[config.mk]
export PLATFORM = ihp-sg13g2
export DESIGN_NAME = half_vector_pack_flat
export DESIGN_NICKNAME = d
export VERILOG_FILES = /design/src/rtl/half_vector_pack_if.sv /design/src/rtl/half_vector_pack.sv /design/src/flat_wrapper.sv
export SDC_FILE = /design/constraint.sdc
export NUM_CORES = 1
export LEC_CHECK = 0
export BUFFER_PORTS_ARGS = -buffer_cell sg13g2_buf_2
export CORE_MARGIN = 24
export CORE_UTILIZATION = 60
export CTS_CLUSTER_DIAMETER = 150
export DETAILED_ROUTE_END_ITERATION = 8
export PLACE_DENSITY = 0.88
export SYNTH_ARGS = -nofsm -noshare
export SYNTH_HDL_FRONTEND = slang
export SYNTH_SLANG_ARGS = --single-unit
[constraint.sdc]
create_clock -name clk -period 1.75 [get_ports clk]
set_input_delay 0.2625 -clock clk [delete_from_list [all_inputs] [get_ports clk]]
set_output_delay 0.2625 -clock clk [all_outputs]
set_load 0.005 [all_outputs]
[src/rtl/half_vector_pack_if.sv]
// Stream-in / vector-out handshake bundle for half_vector_pack.
// The master modport is the producer/consumer side; the slave modport is the packer.
interface half_vector_pack_if #(
  parameter int WIDTH = 10
);
  localparam int CW = $clog2(WIDTH + 1);

  logic          in_valid;
  logic          in_ready;
  logic [15:0]   in_data;
  logic          in_last;
  logic          out_valid;
  logic          out_ready;
  logic [15:0]   out_vector [WIDTH];
  logic [CW-1:0] out_count;

  modport master (
    output in_valid, in_data, in_last, out_ready,
    input  in_ready, out_valid, out_vector, out_count
  );

  modport slave (
    input  in_valid, in_data, in_last, out_ready,
    output in_ready, out_valid, out_vector, out_count
  );
endinterface

[src/rtl/half_vector_pack.sv]
// Packs a stream of 16-bit half-float words into WIDTH-element vectors, zero-padding
// short vectors closed by in_last; a fill buffer plus an output register double-buffer the path.
module half_vector_pack #(
  parameter int WIDTH = 10
) (
  input logic               clk,
  input logic               rst,
  half_vector_pack_if.slave bus
);
  localparam int CW = $clog2(WIDTH + 1);

  typedef enum logic [0:0] {
    FILL = 1'b0,
    PEND = 1'b1
  } state_t;

  state_t        state_r;
  state_t        state_s;
  logic [CW-1:0] cnt_r;
  logic [CW-1:0] pend_count_r;
  logic [15:0]   fill_r       [WIDTH];
  logic [15:0]   fill_img_s   [WIDTH];
  logic [15:0]   out_vector_r [WIDTH];
  logic [CW-1:0] out_count_r;
  logic          out_valid_r;

  logic in_ready_s;
  logic accept_s;
  logic consume_s;
  logic complete_s;
  logic out_free_s;
  logic direct_move_s;
  logic pend_move_s;

  assign in_ready_s     = (state_r == FILL) & ~rst;
  assign accept_s       = bus.in_valid & in_ready_s;
  assign consume_s      = out_valid_r & bus.out_ready;
  assign complete_s     = accept_s & ((cnt_r == CW'(WIDTH - 1)) | bus.in_last);
  assign out_free_s     = ~out_valid_r | bus.out_ready;

  assign bus.in_ready   = in_ready_s;
  assign bus.out_valid  = out_valid_r;
  assign bus.out_vector = out_vector_r;
  assign bus.out_count  = out_count_r;

  // Completed-vector image: earlier words, the word accepted now, zero padding above it.
  always_comb begin
    for (int i = 0; i < WIDTH; i++) begin
      if (i < int'(cnt_r)) begin
        fill_img_s[i] = fill_r[i];
      end else if (i == int'(cnt_r)) begin
        fill_img_s[i] = bus.in_data;
      end else begin
        fill_img_s[i] = 16'h0000;
      end
    end
  end

  // Fill FSM next state and move decisions.
  always_comb begin
    state_s       = state_r;
    direct_move_s = 1'b0;
    pend_move_s   = 1'b0;
    case (state_r)
      FILL: begin
        if (complete_s) begin
          if (out_free_s) begin
            direct_move_s = 1'b1;
            state_s       = FILL;
          end else begin
            state_s       = PEND;
          end
        end else begin
          state_s = FILL;
        end
      end
      PEND: begin
        if (consume_s) begin
          pend_move_s = 1'b1;
          state_s     = FILL;
        end else begin
          state_s     = PEND;
        end
      end
      default: begin
        state_s = FILL;
      end
    endcase
  end

  // Fill FSM state register.
  always_ff @(posedge clk) begin
    if (rst) begin
      state_r <= FILL;
    end else begin
      state_r <= state_s;
    end
  end

  // Word counter and fill buffer; a vector that cannot move straight out is parked here.
  always_ff @(posedge clk) begin
    if (rst) begin
      cnt_r        <= {CW{1'b0}};
      pend_count_r <= {CW{1'b0}};
      for (int i = 0; i < WIDTH; i++) begin
        fill_r[i] <= 16'h0000;
      end
    end else begin
      if (complete_s) begin
        cnt_r <= {CW{1'b0}};
      end else if (accept_s) begin
        cnt_r <= cnt_r + CW'(1);
      end else begin
        cnt_r <= cnt_r;
      end
      if (complete_s & ~direct_move_s) begin
        fill_r       <= fill_img_s;
        pend_count_r <= cnt_r + CW'(1);
      end else if (accept_s) begin
        fill_r[cnt_r] <= bus.in_data;
      end else begin
        pend_count_r <= pend_count_r;
      end
    end
  end

  // Output register: loaded on a move, held stable otherwise.
  always_ff @(posedge clk) begin
    if (rst) begin
      out_valid_r <= 1'b0;
      out_count_r <= {CW{1'b0}};
      for (int i = 0; i < WIDTH; i++) begin
        out_vector_r[i] <= 16'h0000;
      end
    end else begin
      if (direct_move_s) begin
        out_vector_r <= fill_img_s;
        out_count_r  <= cnt_r + CW'(1);
        out_valid_r  <= 1'b1;
      end else if (pend_move_s) begin
        out_vector_r <= fill_r;
        out_count_r  <= pend_count_r;
        out_valid_r  <= 1'b1;
      end else if (consume_s) begin
        out_valid_r  <= 1'b0;
      end else begin
        out_valid_r  <= out_valid_r;
      end
    end
  end
endmodule

[src/flat_wrapper.sv]
// flat-port wrapper written by rule: the top's interface ports become plain ports
module half_vector_pack_flat 
#(
  parameter int WIDTH = 10
)
  (clk, rst, bus_in_valid, bus_in_data, bus_in_last, bus_out_ready, bus_in_ready, bus_out_valid, bus_out_vector, bus_out_count);
  half_vector_pack_if #(.WIDTH(WIDTH)) bus_i ();
  input logic clk;
  input logic rst;
  input wire logic [$bits(bus_i.in_valid)-1:0] bus_in_valid;
  input wire logic [$bits(bus_i.in_data)-1:0] bus_in_data;
  input wire logic [$bits(bus_i.in_last)-1:0] bus_in_last;
  input wire logic [$bits(bus_i.out_ready)-1:0] bus_out_ready;
  output wire logic [$bits(bus_i.in_ready)-1:0] bus_in_ready;
  output wire logic [$bits(bus_i.out_valid)-1:0] bus_out_valid;
  output wire logic [$bits(bus_i.out_vector)-1:0] bus_out_vector;
  output wire logic [$bits(bus_i.out_count)-1:0] bus_out_count;
  assign bus_i.in_valid = bus_in_valid;
  assign bus_i.in_data = bus_in_data;
  assign bus_i.in_last = bus_in_last;
  assign bus_i.out_ready = bus_out_ready;
  assign bus_in_ready = bus_i.in_ready;
  assign bus_out_valid = bus_i.out_valid;
  assign bus_out_vector = {>>{bus_i.out_vector}};
  assign bus_out_count = bus_i.out_count;
  half_vector_pack #(.WIDTH(WIDTH)) u_core (.clk(clk), .rst(rst), .bus(bus_i));
endmodule
[ihp-sg13g2_excerpts/config.mk]
# From ihp-sg13g2/config.mk (excerpt)
# The design's config.mk overrides what is set with ?=.
export DONT_USE_CELLS += \
sg13g2_lgcp_1 \
sg13g2_sighold \
sg13g2_slgcp_1 \
sg13g2_dfrbp_2
export IO_PLACER_V ?= Metal2
export IO_PLACER_H ?= Metal3
export CORE_MARGIN ?= 17.5
export PLACE_DENSITY ?= 0.65
export MIN_ROUTING_LAYER    ?= Metal2
export MAX_ROUTING_LAYER    ?= Metal5
[ihp-sg13g2_excerpts/tech.lef]
# From ihp-sg13g2/lef/sg13g2_tech.lef (excerpt)
LAYER Metal2
  TYPE ROUTING ;
  DIRECTION VERTICAL ;
  PITCH 0.48 ;
  WIDTH 0.20 ;
END Metal2
LAYER Metal3
  TYPE ROUTING ;
  DIRECTION HORIZONTAL ;
  PITCH 0.42 ;
  WIDTH 0.20 ;
END Metal3
LAYER Metal4
  TYPE ROUTING ;
  DIRECTION VERTICAL ;
  PITCH 0.48 ;
  WIDTH 0.20 ;
END Metal4
LAYER Metal5
  TYPE ROUTING ;
  DIRECTION HORIZONTAL ;
  PITCH 0.42 ;
  WIDTH 0.20 ;
END Metal5
# From ihp-sg13g2/lef/sg13g2_stdcell.lef (excerpt)
SITE CoreSite
  CLASS CORE ;
  SIZE 0.48 BY 3.78 ;
END CoreSite
[ihp-sg13g2_excerpts/setRC.tcl]
# From ihp-sg13g2/setRC.tcl (excerpt)
# Resistance in kohm and capacitance in pF, per um of wire. Final timing uses extracted values instead.
set_layer_rc -layer Metal2 -resistance 2.53519E-03 -capacitance 1.69121E-04
set_layer_rc -layer Metal3 -resistance 1.54329E-03 -capacitance 1.82832E-04
set_layer_rc -layer Metal4 -resistance 6.31424E-04 -capacitance 1.66454E-04
set_layer_rc -layer Metal5 -resistance 6.84051E-04 -capacitance 8.57431E-05
set_wire_rc -signal -resistance 2.07259E-03 -capacitance 1.73072E-04
set_wire_rc -clock -resistance 2.48603E-03 -capacitance 1.44812E-04
[ihp-sg13g2_excerpts/cells.lib]
/* An excerpt, not the whole library; the values are those that the flow read. It holds, for a
   selection of cell families, the type with the most total area after synthesis of run 1. It also
   covers part of the worst setup path after synthesis of run 1. Delay tables are given for some
   arcs of that path, cut to the rows and columns near its slews and loads. Where several tables fit
   an arc's edges, the slowest sets its delay; tables that set no delay on this path are left out.
   Other cells, attributes and tables are omitted. */
/* ihp-sg13g2/lib/sg13g2_stdcell_typ_1p20V_25C.lib */
library (sg13g2_stdcell_typ_1p20V_25C) {
  delay_model : table_lookup;
  capacitive_load_unit (1,pf);
  leakage_power_unit : "1pW";
  time_unit : "1ns";
  voltage_unit : "1V";
  input_threshold_pct_fall : 50;
  input_threshold_pct_rise : 50;
  nom_temperature : 25;
  nom_voltage : 1.2;
  output_threshold_pct_fall : 50;
  output_threshold_pct_rise : 50;
  slew_lower_threshold_pct_fall : 20;
  slew_lower_threshold_pct_rise : 20;
  slew_upper_threshold_pct_fall : 80;
  slew_upper_threshold_pct_rise : 80;
  operating_conditions (sg13g2_stdcell_typ_1p20V_25C) {
    process : 1;
    temperature : 25;
    voltage : 1.2;
  }
  lu_table_template (TIMING_DELAY_7x7ds1) {
    variable_1 : input_net_transition;
    variable_2 : total_output_net_capacitance;
  }
  cell (sg13g2_and3_1) {
    area : 12.7008;
    pin (X) {
      direction : "output";
      function : "(A*B*C)";
      timing () {
        related_pin : "C";
        timing_sense : positive_unate;
        timing_type : combinational;
        cell_rise (TIMING_DELAY_7x7ds1) {
          index_1 ("0.0186, 0.0966, 0.174");
          index_2 ("0.001, 0.0234, 0.039");
          values ( \
            "0.102966, 0.178324, 0.22243", \
            "0.132, 0.208011, 0.252019", \
            "0.152779, 0.230248, 0.274508" \
          );
        }
      }
    }
    pin (A) {
      direction : "input";
      capacitance : 0.00253572;
    }
    pin (B) {
      direction : "input";
      capacitance : 0.00251441;
    }
    pin (C) {
      direction : "input";
      capacitance : 0.00252248;
    }
  }
  cell (sg13g2_buf_1) {
    area : 7.2576;
    pin (X) {
      direction : "output";
      function : "A";
      timing () {
        related_pin : "A";
        timing_sense : positive_unate;
        timing_type : combinational;
        cell_rise (TIMING_DELAY_7x7ds1) {
          index_1 ("0.0186, 0.0966, 0.174");
          index_2 ("0.039, 0.0648");
          values ( \
            "0.158891, 0.230819", \
            "0.192875, 0.26469", \
            "0.214343, 0.286279" \
          );
        }
      }
    }
    pin (A) {
      direction : "input";
      capacitance : 0.00226339;
    }
  }
  cell (sg13g2_dfrbpq_1) {
    area : 48.9888;
    cell_leakage_power : 510.516;
    pin (Q) {
      direction : "output";
      function : "IQ";
    }
    pin (CLK) {
      direction : "input";
      capacitance : 0.00276968;
    }
    pin (D) {
      direction : "input";
      capacitance : 0.00141962;
    }
    pin (RESET_B) {
      direction : "input";
      capacitance : 0.00508666;
    }
    ff (IQ,IQN) {
      clear : "RESET_B'";
      clocked_on : "CLK";
      next_state : "D";
    }
  }
  cell (sg13g2_mux2_1) {
    area : 18.144;
    cell_leakage_power : 246.339;
    pin (X) {
      direction : "output";
      function : "(!S*A0)+(S*A1)";
      timing () {
        related_pin : "S";
        timing_sense : negative_unate;
        timing_type : combinational;
        when : "(A0 * !A1)";
        cell_fall (TIMING_DELAY_7x7ds1) {
          index_1 ("0.0966, 0.174, 0.3294, 0.6408");
          index_2 ("0.001, 0.0234");
          values ( \
            "0.171992, 0.237997", \
            "0.193266, 0.259153", \
            "0.223782, 0.289763", \
            "0.268417, 0.334422" \
          );
        }
      }
    }
    pin (A0) {
      direction : "input";
      capacitance : 0.00278055;
    }
    pin (A1) {
      direction : "input";
      capacitance : 0.00288461;
    }
    pin (S) {
      direction : "input";
      capacitance : 0.00505031;
    }
  }
  cell (sg13g2_nand2_1) {
    area : 7.2576;
    cell_leakage_power : 81.2456;
    pin (Y) {
      direction : "output";
      function : "!(A*B)";
    }
    pin (A) {
      direction : "input";
      capacitance : 0.00288593;
    }
    pin (B) {
      direction : "input";
      capacitance : 0.00297812;
    }
  }
  cell (sg13g2_nor2_1) {
    area : 7.2576;
    cell_leakage_power : 82.9235;
    pin (Y) {
      direction : "output";
      function : "!(A+B)";
      timing () {
        related_pin : "B";
        timing_sense : negative_unate;
        timing_type : combinational;
        cell_rise (TIMING_DELAY_7x7ds1) {
          index_1 ("0.0186, 0.0966");
          index_2 ("0.001, 0.0234");
          values ( \
            "0.0354437, 0.167884", \
            "0.0583183, 0.203188" \
          );
        }
      }
    }
    pin (A) {
      direction : "input";
      capacitance : 0.00304068;
    }
    pin (B) {
      direction : "input";
      capacitance : 0.00291906;
    }
  }
  cell (sg13g2_nor3_1) {
    area : 9.072;
    pin (Y) {
      direction : "output";
      function : "!(A+B+C)";
      timing () {
        related_pin : "C";
        timing_sense : negative_unate;
        timing_type : combinational;
        cell_fall (TIMING_DELAY_7x7ds1) {
          index_1 ("0.0186, 0.0966, 0.174");
          index_2 ("0.001, 0.0234");
          values ( \
            "0.0238641, 0.073307", \
            "0.0474234, 0.119443", \
            "0.0598103, 0.153787" \
          );
        }
      }
    }
    pin (A) {
      direction : "input";
      capacitance : 0.00301098;
    }
    pin (B) {
      direction : "input";
      capacitance : 0.00302226;
    }
    pin (C) {
      direction : "input";
      capacitance : 0.00289876;
    }
  }
  cell (sg13g2_o21ai_1) {
    area : 9.072;
    cell_leakage_power : 126.64;
    pin (Y) {
      direction : "output";
      function : "!((A1+A2)*B1)";
    }
    pin (A1) {
      direction : "input";
      capacitance : 0.00337155;
    }
    pin (A2) {
      direction : "input";
      capacitance : 0.0033406;
    }
    pin (B1) {
      direction : "input";
      capacitance : 0.00320963;
    }
  }
}
==> Yosys cells after proc, flatten, opt, wreduce, memory -nomap -nowiden <==
Cells that the tools add are included.
{ "totals": {"input_bits": 21, "out_inout_bits": 166, "wordCells": 107, "register_bits": 334} }
{ "op_classes": {"bitwise_logic": 12, "mux": 41, "reduce_logical": 6, "n_lt_le_gt_ge": 12, "addsub": 1, "eq_ne": 10} }
{ "ops": {"columns": ["op", "count"], "rows": [
  ["160-bit two-way mux", 4],
  ["16-bit two-way mux", 21],
  ["160-bit bitwise mux", 1],
  ["16-bit demux with 4-bit select", 1],
  ["4-bit == test, first input constant", 6],
  ["3-bit by 4-bit less-than comparator with 1-bit output, first input constant", 4],
  ["1-bit two-way mux", 11],
  ["3-bit by 4-bit == test with 1-bit output, first input constant", 2],
  ["1-bit by 4-bit less-than comparator with 1-bit output, first input constant", 2],
  ["2-bit by 4-bit less-than comparator with 1-bit output, first input constant", 2],
  ["4-bit less-than comparator, first input constant", 2],
  ["4-bit two-way mux", 2],
  ["1-bit AND", 5],
  ["5-bit greater-or-equal comparator, second input constant", 1],
  ["5-bit by 1-bit less-than comparator with 1-bit output, second input constant", 1],
  ["4-bit inverter with 5-bit output", 1],
  ["4-bit by 1-bit adder with 4-bit output, second input constant", 1],
  ["2-bit by 4-bit == test with 1-bit output, first input constant", 1],
  ["4-bit == test, second input constant", 1],
  ["4-bit logical NOT", 1],
  ["1-bit inverter", 4],
  ["2-bit nonzero test", 2],
  ["3-bit nonzero test", 1],
  ["1-bit OR", 2],
  ["3 further kinds", 3]
]} }

==> Logic depth before layout (Yosys ltp) <==
Gate-level depths: netlist of run 1.
{ "logic_depth": {"word_depth": 9, "mapped_depth": 11, "depth_no_buf": 5} }

==> Worst setup path before layout of run 1 <==
Ideal clock, no wire load.
{ "synth_path": {"path_type": "input to register", "start": "input port bus_out_ready", "end": "register u_core.out_vector_r, in the netlist u_core.bus.out_vector[136]", "setup_ns": 0.126, "path_stages": 7, "t_arrival_ns": 1.053, "path_slack_ns": 0.571, "required_time_ns": 1.624, "n_path_buf": 3, "cell_sequence": "buf_4 and3_1 buf_4 buf_1 mux2_1 nor2_1 nor3_1"} }
{ "synth_between": {"elab_chain_cells": 5, "word_cells_on_any_way": 9, "classes_between": "mux (6); bitwise (2); reduce/logical (1)"} }
{ "synth_lines": {"columns": ["item", "line_no", "rtl"], "rows": [
  ["start: declaration", "flat_wrapper.sv:13", "input wire logic [$bits(bus_i.out_ready)-1:0] bus_out_ready;"],
  ["1-bit OR", "half_vector_pack.sv:39", "assign out_free_s = ~out_valid_r | bus.out_ready;"],
  ["1-bit two-way mux", "half_vector_pack.sv:67", "if (out_free_s) begin"],
  ["1-bit two-way mux", "half_vector_pack.sv:66", "if (complete_s) begin"],
  ["1-bit two-way mux", "half_vector_pack.sv:64", "case (state_r)"],
  ["160-bit two-way mux or 2-bit nonzero test (tied branches)", null, null],
  ["end signal: assignment", "half_vector_pack.sv:137", "out_vector_r <= fill_img_s;"],
  ["end signal: assignment", "half_vector_pack.sv:141", "out_vector_r <= fill_r;"],
  ["end: declaration", "half_vector_pack.sv:23", "logic [15:0] out_vector_r [WIDTH];"]
]} }
Parallel ways exist; a longest one is shown, timed or not.
A chain may end at the register's enable or synchronous reset.

==> Final worst setup path of run 1 <==
{ "layout_path": {"start": "register u_core.cnt_r[3]", "end": "register u_core.out_vector_r, in the netlist u_core.bus.out_vector[131]"} }
{ "layout_between": {"elab_chain_cells": 6, "word_cells_on_any_way": 11, "classes_between": "order compare (1); eq/ne (2); mux (5); bitwise (2); reduce/logical (1)"} }
{ "layout_lines": {"columns": ["item", "line_no", "rtl"], "rows": [
  ["start: declaration", "half_vector_pack.sv:19", "logic [CW-1:0] cnt_r;"],
  ["start signal: assignment", "half_vector_pack.sv:103", "cnt_r <= {CW{1'b0}};"],
  ["start signal: assignment", "half_vector_pack.sv:110", "cnt_r <= {CW{1'b0}};"],
  ["start signal: assignment", "half_vector_pack.sv:112", "cnt_r <= cnt_r + CW'(1);"],
  ["4-bit == test", "half_vector_pack.sv:38", "assign complete_s = accept_s & ((cnt_r == CW'(WIDTH - 1)) | bus.in_last);"],
  ["1-bit OR", "half_vector_pack.sv:38", null],
  ["1-bit AND", "half_vector_pack.sv:38", null],
  ["1-bit two-way mux", "half_vector_pack.sv:66", null],
  ["1-bit two-way mux", "half_vector_pack.sv:64", null],
  ["160-bit two-way mux or 2-bit nonzero test (tied branches)", null, null]
]} }
Parallel ways exist; a longest one is shown, timed or not.

==> The excerpt's cells in the synthesized netlist of run 1 <==
{ "synth_cells_by_type": {"columns": ["cell_type", "count", "total_area_um2"], "rows": [
  ["dfrbpq_1", 334, 16362.3],
  ["mux2_1", 162, 2939.3],
  ["o21ai_1", 232, 2104.7],
  ["nor2_1", 279, 2024.9],
  ["nor3_1", 183, 1660.2],
  ["nand2_1", 216, 1567.6],
  ["buf_1", 92, 667.7],
  ["and3_1", 17, 215.9],
  ["other types (26)", 667, 7371.0],
  ["all cells", 2182, 34913.6]
]} }

==> Cell delays on the worst setup path before layout of run 1 <==
Ideal clock, no wire load.
{ "synth_launch": {"path_type": "input to register", "input_arrival_ns": 0.2625} }
{ "synth_path_arcs": {"columns": ["cell_type", "arc", "edge_in_out", "input_slew_ns", "fanout", "load_cap_pF", "cell_delay_ns"], "rows": [
  ["buf_4", "A to X", "rise to rise", 0.0000, 7, 0.0223, 0.0782],
  ["and3_1", "C to X", "rise to rise", 0.0386, 1, 0.0039, 0.1201],
  ["buf_4", "A to X", "rise to rise", 0.0357, 7, 0.0228, 0.0979],
  ["buf_1", "A to X", "rise to rise", 0.0405, 10, 0.0510, 0.2018],
  ["mux2_1", "S to X", "rise to fall", 0.2150, 1, 0.0028, 0.2067],
  ["nor2_1", "B to Y", "fall to rise", 0.0352, 1, 0.0030, 0.0522],
  ["nor3_1", "C to Y", "rise to fall", 0.0475, 1, 0.0014, 0.0337]
]} }
{ "synth_path_end": {"t_arrival_ns": 1.0531, "required_time_ns": 1.6244, "path_slack_ns": 0.5712} }

==> results of run 1 <==
## per-layer routing
layer   up-vias  routed length (um)
Metal2     8322               41300
Metal1     8631                   -
Metal4       41                7090
Metal5        -                 271
Metal3     1013               35300
## registers in the layout, summed over array words and instances, names as in the netlist
name and count:
u_core.bus.out_vector 160, u_core.fill_r 160, u_core.bus.out_count 4, u_core.cnt_r 4
u_core.pend_count_r 4, u_core.bus.out_valid 1, u_core.state_r 1
## power breakdown
group | internal [uW] | switching [uW]
Clock | 4340 | 2290
Sequential | 10600 | 88.2
Combinational | 375 | 683
Total | 15300 | 3060
## worst min-delay path by stage
stage | startpoint | to | slack (ns)
floorplan | u_core.fill_r[15] | u_core.fill_r[15] | 0.27
detailed placement | u_core.fill_r[0] | u_core.fill_r[0] | 0.29
finish | rst | u_core.state_r | 0.13
global route | rst | u_core.state_r | 0.11
CTS | bus_in_data[2] | u_core.fill_r[18] | 0.1
global placement | u_core.fill_r[4] | u_core.fill_r[4] | 0.29
## through the flow
step	util, %	total power, uW	setup WS (ns)	area, um2
floorplan	-	11400	0.571	37300
CTS	70.9	18300	0.152	40700
global placement	66.7	11700	0.264	38300
detailed placement	66.7	11800	0.198	38300
global route	70.9	18800	0.0209	40700
finish	70.9	18400	0.107	40700
## layout make-up
| cell class | instances | area share [%] |
|---|---|---|
| clock buffer | 57 | 5.87 |
| clock inverter | 1 | 0.0178 |
| inverter | 67 | 0.901 |
| multi-input combinational | 1513 | 36.8 |
| sequential | 334 | 40.2 |
| tie | 334 | 5.96 |
| timing repair buffer | 506 | 10.2 |
## cells by family after synthesis
family | Yosys count | share of synthesized area [%]
and+or+nand+nor | 867 | 20.3
AOI/OAI and AO/OA | 482 | 14.0
DFF | 334 | 46.9
buffers and inverters | 334 | 10.3
muxes | 162 | 8.42
xor gates and xnor gates | 2 | 0.0831
other | 1 | 0.0208
## critical path, delay by kind of cell, from the launching register on
| kind | cells | cell delay, ns |
|---|---|---|
| and+or+nand+nor | 4 | 0.60 |
| buffers and inverters | 3 | 0.44 |
| DFF | 1 | 0.28 |
| AOI/OAI and AO/OA | 1 | 0.16 |
## Yosys cell counts, drive strengths merged (37+ instances only)
| library cell | count |
|---|---|
| buf | 267 |
| nor2 | 283 |
| and2 | 73 |
| a22oi | 71 |
| a21oi | 94 |
| mux2 | 162 |
| a21o | 37 |
| dfrbpq | 334 |
| inv | 67 |
| a221oi | 48 |
| nand2 | 217 |
| nand3 | 70 |
| nor3 | 185 |
| o21ai | 232 |
==> results.md, run 1 <==
* Synth area leaders: dfrbpq_1, mux2_1, o21ai_1
* CP max stage delay at 0.28 ns
* TritonCTS clock tree: built
* PD cells at 452 mW/mm2
* Final #Nets at 2,828
* Startpoint Class: flip-flop
* Global Route Metal2 Usage at between 30 and 40%
* Resize count post-CTS at 0
* Metal3 Usage GRT at 18.9%
* Metal4 global-route usage at 1.26%
* Drt total wl at 84.0 mm
* First DRT Iteration DRCs at 1,721
* Die area at 0.0837 mm2
* Critical Path Start: u_core.cnt_r[3]
* Cells after synthesis at 2,182
* Grt peak-use layer: Metal2
* Number of H-tree levels at 3
* Fin cells at approximately 2,800
* Leakage Power at 1.31 uW
* Vias/cell at 6.40
* CP Cell Sequence: and2_1 > a21oi_2 > nor3_2 > buf_8 > buf_4 > buf_1 > nor2_1 > nor3_1
* # clock sinks at 334
* ANT cells at 0
* Synth top area share at 46.9%
* 1st-pass router iterations at 5
* Starting Density at 60.8%
* Total GRT Usage at between 10% and 20%
* Clk buf depth at 3
* WHS Path Cells at 2
* Vias in the first global route at around 17,000
* Worst EP required at 1.91 ns
* Largest net degree at the start of global routing at 9
* Gp weighted congestion at approximately 0.53
* Final period util at 93.9%
* Worst setup endpoint: u_core.bus.out_vector[131]
* Initial antenna violation count at 0
* Setup CP Type: flip-flop to flip-flop
* I/O pin count at 187
* Max Fclk at 609 MHz
* I/O Buffers at 186
* Outcome: finished clean
* Reg clk slew, reported paths at around 0.03 ns
* Filler cell count at ~2,600
* Post-CTS Hold Fix Bufs at 0
* Ys flop type: dfrbpq_1
* Final Hold Fails at 0
* Distinct cells, synth at 34
* Wire length per cell at 29.9 um
* Number of max-cap violations at 0
* Share of cells above drive strength 1 at 10.6%
* Sequential share of the synthesized area at a little under half
* Placed Instances at 2,754
* Hold Path Class: input pin to flip-flop
* Synth Register Bits at 334
* Post-route setup TNS at 0 ns
* CTS root buffer: buf_8
* Fin crit period at 1.64 ns
* Clk_skew at 0.00917 ns
* R2R depth at 8
* Slew Limit Fails at 0
* Cell area after synthesis at 0.0349 mm2
* FP Rows at 63
* Worst-case vdd ir drop at 8790 uV
* Slew at the pin closest to its max-slew limit at between 0.4 and 0.5 ns
* Worst Path Max Fanout at 8
* Area Overhead vs Synth at 16.5%
* Residual DRC at 0
* CP Capture Type: flip-flop
* Most frequent cells in the layout: dfrbpq_1, tiehi, nor2_1
* Final Setup Violations at 0
* Global-route wire length before repair at between 100 and 150 mm
* R2R setup slack at 0.11 ns
* Die H at a little under 300 um
* Total gr overflow at 0
* Synthesized area per cell at 16.0 um2
* Reg area at 0.0164 mm2
* Post-CTS setup buffer count at 0
* Via count at 18,007
* RSZ-0062 raised after global routing: false
* Chip Width at between 200 and 300 um
* Max-fanout violation count at 0
* Yosys top cell by area: dfrbpq_1
* R2R Path Start: u_core.cnt_r[3]
* Routed Antenna Nets at 0
* Slew headroom at just over 80%
* Critical path's slowest cell: dfrbpq_1
* Crit path DAT at between 1.5 and 2 ns
* Worst R2R End: u_core.bus.out_vector[131]
* Num CTS Buffers at 51
* Hold_ws at 0.131 ns
* Worst-skew pair later-pin latency at approximately 0.33 ns
* Tap Count at 0
* Dpl hpwl at 64.5 mm
* Synth Warn # at 1
* Floorplan core area at around 0.057 mm2
* Multi-input logic area at about 0.015 mm2
(Power assumes the default switching activity.)
==> inputs of run 2 (changes only) <==
Settings changed: CELL_PAD_IN_SITES_DETAIL_PLACEMENT from default to 0, CELL_PAD_IN_SITES_GLOBAL_PLACEMENT from default to 1, CORE_UTILIZATION 60 to 52, PLACE_DENSITY 0.88 to 0.94.
==> results.md, run 2 (synthesis results as in run 1) <==
* Initial antenna violation count at 0
* Post-CTS setup buffer count at 0
* Post-CTS Hold Fix Bufs at 0
* Global Route Metal2 Usage at 27.7%
* Filler cell count at around 3,400
* Chip Width at 307 um
* Crit path DAT at 1.78 ns
* Reg clk slew, reported paths at 0.03 ns
* Final Setup Violations at 0
* Gate power share at ~5.7%
* Number of H-tree levels at 3
* Slew Limit Fails at 0
* CP Cell Sequence: buf_1 > inv_2 > nand2_1 > buf_1 > buf_1 > buf_1 > buf_1 > a221oi_1 > nor3_1
* Max-fanout violation count at 0
* Slew at the pin closest to its max-slew limit at between 0.4 and 0.5 ns
* Area Overhead vs Synth at 16.9%
* CP bufs+invs at 6
* Metal4 global-route usage at 0.961%
* I/O pin count at around 190
* Tap Count at 0
* Residual DRC at 0
* Fin crit period at 1.60 ns
* Startpoint Class: flip-flop
* Max Fclk at 626 MHz
* Post-place setup slack at 0.0997 ns
* Final period util at 91.3%
* Switch share at around 17%
* Num CTS Buffers at 51
* Routed Antenna Nets at 0
* Metal3 Usage GRT at between 10% and 20%
* Die area at 0.0943 mm2
* Wire length per cell at between 20 and 30 um
* PD cells at 450 mW/mm2
* Resize count post-CTS at 0
* Share of cells above drive strength 1 at 10.9%
* Worst EP required at 1.93 ns
* Vias/cell at 6.10
* Util after Layout at between 60 and 70%
* Hold Path Class: input pin to flip-flop
* Total gr overflow at 0
* Floorplan core area at 0.0655 mm2
* Final #Nets at ~2,800
* Largest net degree at the start of global routing at 9
* Most frequent CP cell: buf_1
* Clock power frac at 36.2%
* Via count at 17,232
* Worst-case vdd ir drop at 11,400 uV
* Worst Path Max Fanout at 8
* Total GRT Usage at 11.3%
* Setup CP Type: flip-flop to flip-flop
* Largest delay contributor family on the critical path: buffers and inverters
* Grt peak-use layer: Metal2
* CP max stage delay at roughly 0.25 ns
* # clock sinks at 334
* FP Rows at 67
* Gp weighted congestion at 0.519
* Placed Instances at 2,766
* Fin cells at 2,824
* Drt total wl at about 83 mm
* 1st-pass router iterations at 5
* ANT cells at 0
* Worst-skew pair later-pin latency at 0.33 ns
* I/O Buffers at 186
* Outcome: finished clean
* Number of max-cap violations at 0
* Clk buf depth at 3
* CP Capture Type: flip-flop
* TritonCTS clock tree: built
* Final setup margin at 0.152 ns
* Fin area at 0.0408 mm2
* Slew headroom at 83.6%
* Clk_skew at 0.00812 ns
* Die H at 307 um
* Area post-placement at 0.0384 mm2
* Critical path's slowest cell: dfrbpq_1
* Share of power burned in registers at 58.1%
* Post-route setup TNS at 0 ns
* Dpl hpwl at approximately 65 mm
* First DRT Iteration DRCs at between 1,000 and 1,500
* Final Hold Fails at 0
* P_sw at 3060 uW
* Global-route wire length before repair at 125 mm
* Most frequent cells in the layout: dfrbpq_1, tiehi, buf_1
* RSZ-0062 raised after global routing: false
* Internal power at ~15,000 uW
* Leakage Power at 1.77 uW
* CTS root buffer: buf_8
* Vias in the first global route at 16,952
* Starting Density at 53.3%
## run 2: cell count changes in the layout (fill, tap and decap cells not counted), sizes merged
cell and delta:
buf +12
## run 2: layer usage
metal | up-vias | wire, um
Metal5 | - | 105
Metal4 | 11 | 4850
Metal3 | 614 | 36200
Metal2 | 7931 | 41800
Metal1 | 8676 | -
## run 2: cell type report
type	count	area, um2	share of cell area, %
flip-flops and latches	334	16400	40.1
multi-input cells	1513	15000	36.7
repair buffers	518	4300	10.5
tie cells	334	2420	5.94
clock buffers	57	2390	5.85
inverters	67	368	0.902
clock inverters	1	7.26	0.0178
## run 2: path summary, 6_finish.rpt
path,depth (start not counted),startpoint,slack (ns),to
worst max-delay path,9,u_core.cnt_r[3],0.15,u_core.bus.out_vector[51]
worst min-delay path,3,bus_in_data[14],0.12,u_core.fill_r[30]
worst max register to register,9,u_core.cnt_r[3],0.15,u_core.bus.out_vector[51]
worst min register to register,2,u_core.fill_r[9],0.30,u_core.fill_r[9]
## run 2: through the flow
stage,hold WS [ns],power (uW)
2_1_floorplan,0.272,11400
3_3_place_gp,0.290,11800
3_5_place_dp,0.296,11800
4_1_cts,0.0840,18400
5_1_grt,0.0781,18800
6_report,0.124,18400
## run 2: worst reg2reg max path: stages (launching register included)
cell      delay, ns
dfrbpq_1       0.25
buf_1          0.20
inv_2          0.14
nand2_1        0.07
buf_1          0.20
buf_1          0.13
buf_1          0.15
buf_1          0.11
a221oi_1       0.07
nor3_1         0.15
## run 2: power by group through the flow
| stage | Clock (uW) | Sequential, uW | Combinational [uW] |
|---|---|---|---|
| final | 6650 | 10700 | 1050 |
| after global routing | 6960 | 10700 | 1170 |
| after CTS | 6680 | 10700 | 1040 |
| after detailed placement | 0 | 10800 | 1030 |
| after global placement | 0 | 10800 | 1010 |
| after floorplan | 0 | 10700 | 698 |
==> inputs of run 3 (changes only) <==
Settings changed: ABC_AREA from default to 1, CORE_UTILIZATION 52 to 51.
==> results.md, run 3 <==
* Outcome: finished clean
* Num CTS Buffers at 51
* Total GRT Usage at 11.9%
* I/O Buffers at 186
* Tap Count at 0
* Post-route setup TNS at 0 ns
* Most frequent cells in the layout: nand2_1, nand3_1, tiehi
* Gp weighted congestion at 0.515
* Number of max-cap violations at 0
* Synth Register Bits at 334
* Placed Instances at 3,468
* Overall Power at 19,000 uW
* Startpoint Class: flip-flop
* Dpl hpwl at ~77 mm
* Synth Warn # at 1
* Slew at the pin closest to its max-slew limit at 0.452 ns
* Final Setup Violations at 0
* Fin area at 0.0458 mm2
* Slew Limit Fails at 0
* Distinct cells, synth at 27
* Crit path DAT at between 1.5 and 2 ns
* Final Hold Fails at 0
* FP Rows at slightly above 70
* Die area at 0.106 mm2
* Fin cells at 3,530
* Critical path's slowest cell: dfrbpq_1
* Worst EP required at about 1.9 ns
* Chip Width at 326 um
* CP Capture Type: flip-flop
* Synth top area share at 41.6%
* I/O pin count at between 150 and 200
* Post-CTS Hold Fix Bufs at 0
* Setup CP Type: flip-flop to flip-flop
* Cell with the most instances after synthesis: nand2_1
* Starting Density at 52.0%
* Share of cells above drive strength 1 at 17.2%
* Final #Nets at ~3,500
* Synthesized area per cell at 13.9 um2
* Cell area after synthesis at 0.0393 mm2
* Vias/cell at 5.96
* CP Cell Sequence: nor3_2 > buf_8 > buf_2 > buf_1 > buf_1 > nand2_2 > buf_1 > nand3_1 > a21oi_2
* Fin crit period at 1.64 ns
* Area Overhead vs Synth at 16.5%
* Hold Path Class: flip-flop to flip-flop
* TritonCTS clock tree: built
* Reg clk slew, reported paths at 0.03 ns
* Die H at around 330 um
* Global-route wire length before repair at 149 mm
* Ys flop type: dfrbpq_1
* Max Fclk at a little over 600 MHz
* Via count at approximately 21,000
* Number of H-tree levels at 3
* CP max stage delay at roughly 0.25 ns
* Drt total wl at 98.5 mm
* Wire length per cell at around 28 um
* Slew headroom at 82.0%
* ANT cells at 0
* Largest net degree at the start of global routing at 9
* Max-fanout violation count at 0
* Most frequent CP cell: buf_1
* Area post-placement at 0.0431 mm2
* 1st-pass router iterations at 4
* Worst-skew pair later-pin latency at 0.28 ns
* # clock sinks at 334
* First DRT Iteration DRCs at roughly 1,600
* Leakage Power at about 2.1 uW
* Cells after synthesis at 2,821
* Clk_skew at about 0.0072 ns
* Initial antenna violation count at 0
* Largest delay contributor family on the critical path: buffers and inverters
* Synth area leaders: dfrbpq_1, nand2_1, nand3_1
* Vias in the first global route at around 20,000
* Floorplan core area at approximately 0.076 mm2
* Sequential share of the synthesized area at 41.6%
* Routed Antenna Nets at 0
* PD cells at 414 mW/mm2
* Total gr overflow at 0
* Clk buf depth at 3
* Residual DRC at 0
* CTS root buffer: buf_16
* Most common cell after layout, fill and taps aside: nand2_1
* Final period util at 93.8%
* Worst-case vdd ir drop at 14,200 uV
* RSZ-0062 raised after global routing: false
* Worst Path Max Fanout at 7
* CP bufs+invs at 5
* Synth top cells by count: nand2_1, nand3_1, dfrbpq_1, a21oi_1, nor2_1
* Yosys top cell by area: dfrbpq_1
==> run 3: cell types whose count changed after synthesis, moves of 72 or more <==
cell      change
a21oi_1     +238
a21oi_2      +84
and2_1       -72
mux2_1      -162
nand2_1     +669
nand2_2      +88
nand2b_2     +83
nand3_1     +289
nor2_1      -159
nor3_1      -179
o21ai_1     -225
==> run 3: power breakdown <==
group | internal, uW | switching, uW
registers | 10600 | 71.7
clock network | 4730 | 2450
logic | 345 | 758
total | 15700 | 3280
==> run 3: worst paths after layout <==
check / start / slack [ns] / depth (start not counted) / to
setup / recovery: u_core.state_r / 0.11 / 9 / u_core.fill_r[40]
setup reg to reg: u_core.state_r / 0.11 / 9 / u_core.fill_r[40]
hold reg to reg: u_core.pend_count_r[0] / 0.29 / 2 / u_core.pend_count_r[0]
hold / removal: u_core.pend_count_r[0] / 0.29 / 2 / u_core.pend_count_r[0]
==> run 3: timing repair <==
action | 4_1_cts | 5_1_grt
setup buffers | 2 | 2
pin swaps | 1 | 0
resized for setup | 2 | 5
setup endpoints to repair | 7 | 46
endpoints found under the hold margin | 0 | 0
==> run 3: layer usage <==
layer / routed length, um / track usage, % / part of all wire, %
Metal2: 49000 / 29.3 / 50
Metal4: 5950 / 0.479 / 6.0
Metal5: 34 / 0 / 0.035
Metal3: 43500 / 18.7 / 44
==> run 3: final cells by class <==
| class | instances | area [um2] |
|---|---|---|
| flip-flops and latches | 334 | 16400 |
| multi-input cells | 2165 | 19000 |
| clock inverters | 1 | 7.26 |
| fillers | 4173 | 29700 |
| repair buffers | 598 | 5110 |
| clock buffers | 57 | 2590 |
| inverters | 41 | 272 |
| tie cells | 334 | 2420 |
==> run 3: logic make-up (layout without fill, tap and decap cells) <==
| kind of cell | after synthesis | count (layout) | synth area share [%] |
|---|---|---|---|
| DFF | 334 | 334 | 41.6 |
| buffers and inverters | 321 | 697 | 9.96 |
| AOI/OAI and AO/OA | 470 | 470 | 12.2 |
| other | 1 | 334 | 0.0185 |
| and+or+nand+nor | 1693 | 1693 | 36.1 |
| xor gates and xnor gates | 2 | 2 | 0.0739 |
==> run 3: through the flow <==
step | setup slack, ns | utilization, % | hold WS [ns]
after floorplan | 0.466 | - | 0.269
after global routing | 0.00252 | 60.6 | 0.266
after CTS | 0.0589 | 60.6 | 0.254
after global placement | 0.0529 | 57.1 | 0.282
after detailed placement | -0.135 | 57.1 | 0.285
final | 0.109 | 60.6 | 0.291
==> run 3: worst register-to-register path, stage delays in order (launching register included) <==
cell and delay [ns]:
dfrbpq_1 0.25, nor3_2 0.15, buf_8 0.12, buf_2 0.11, buf_1 0.19, buf_1 0.21
nand2_2 0.13, buf_1 0.18, nand3_1 0.10, a21oi_2 0.07
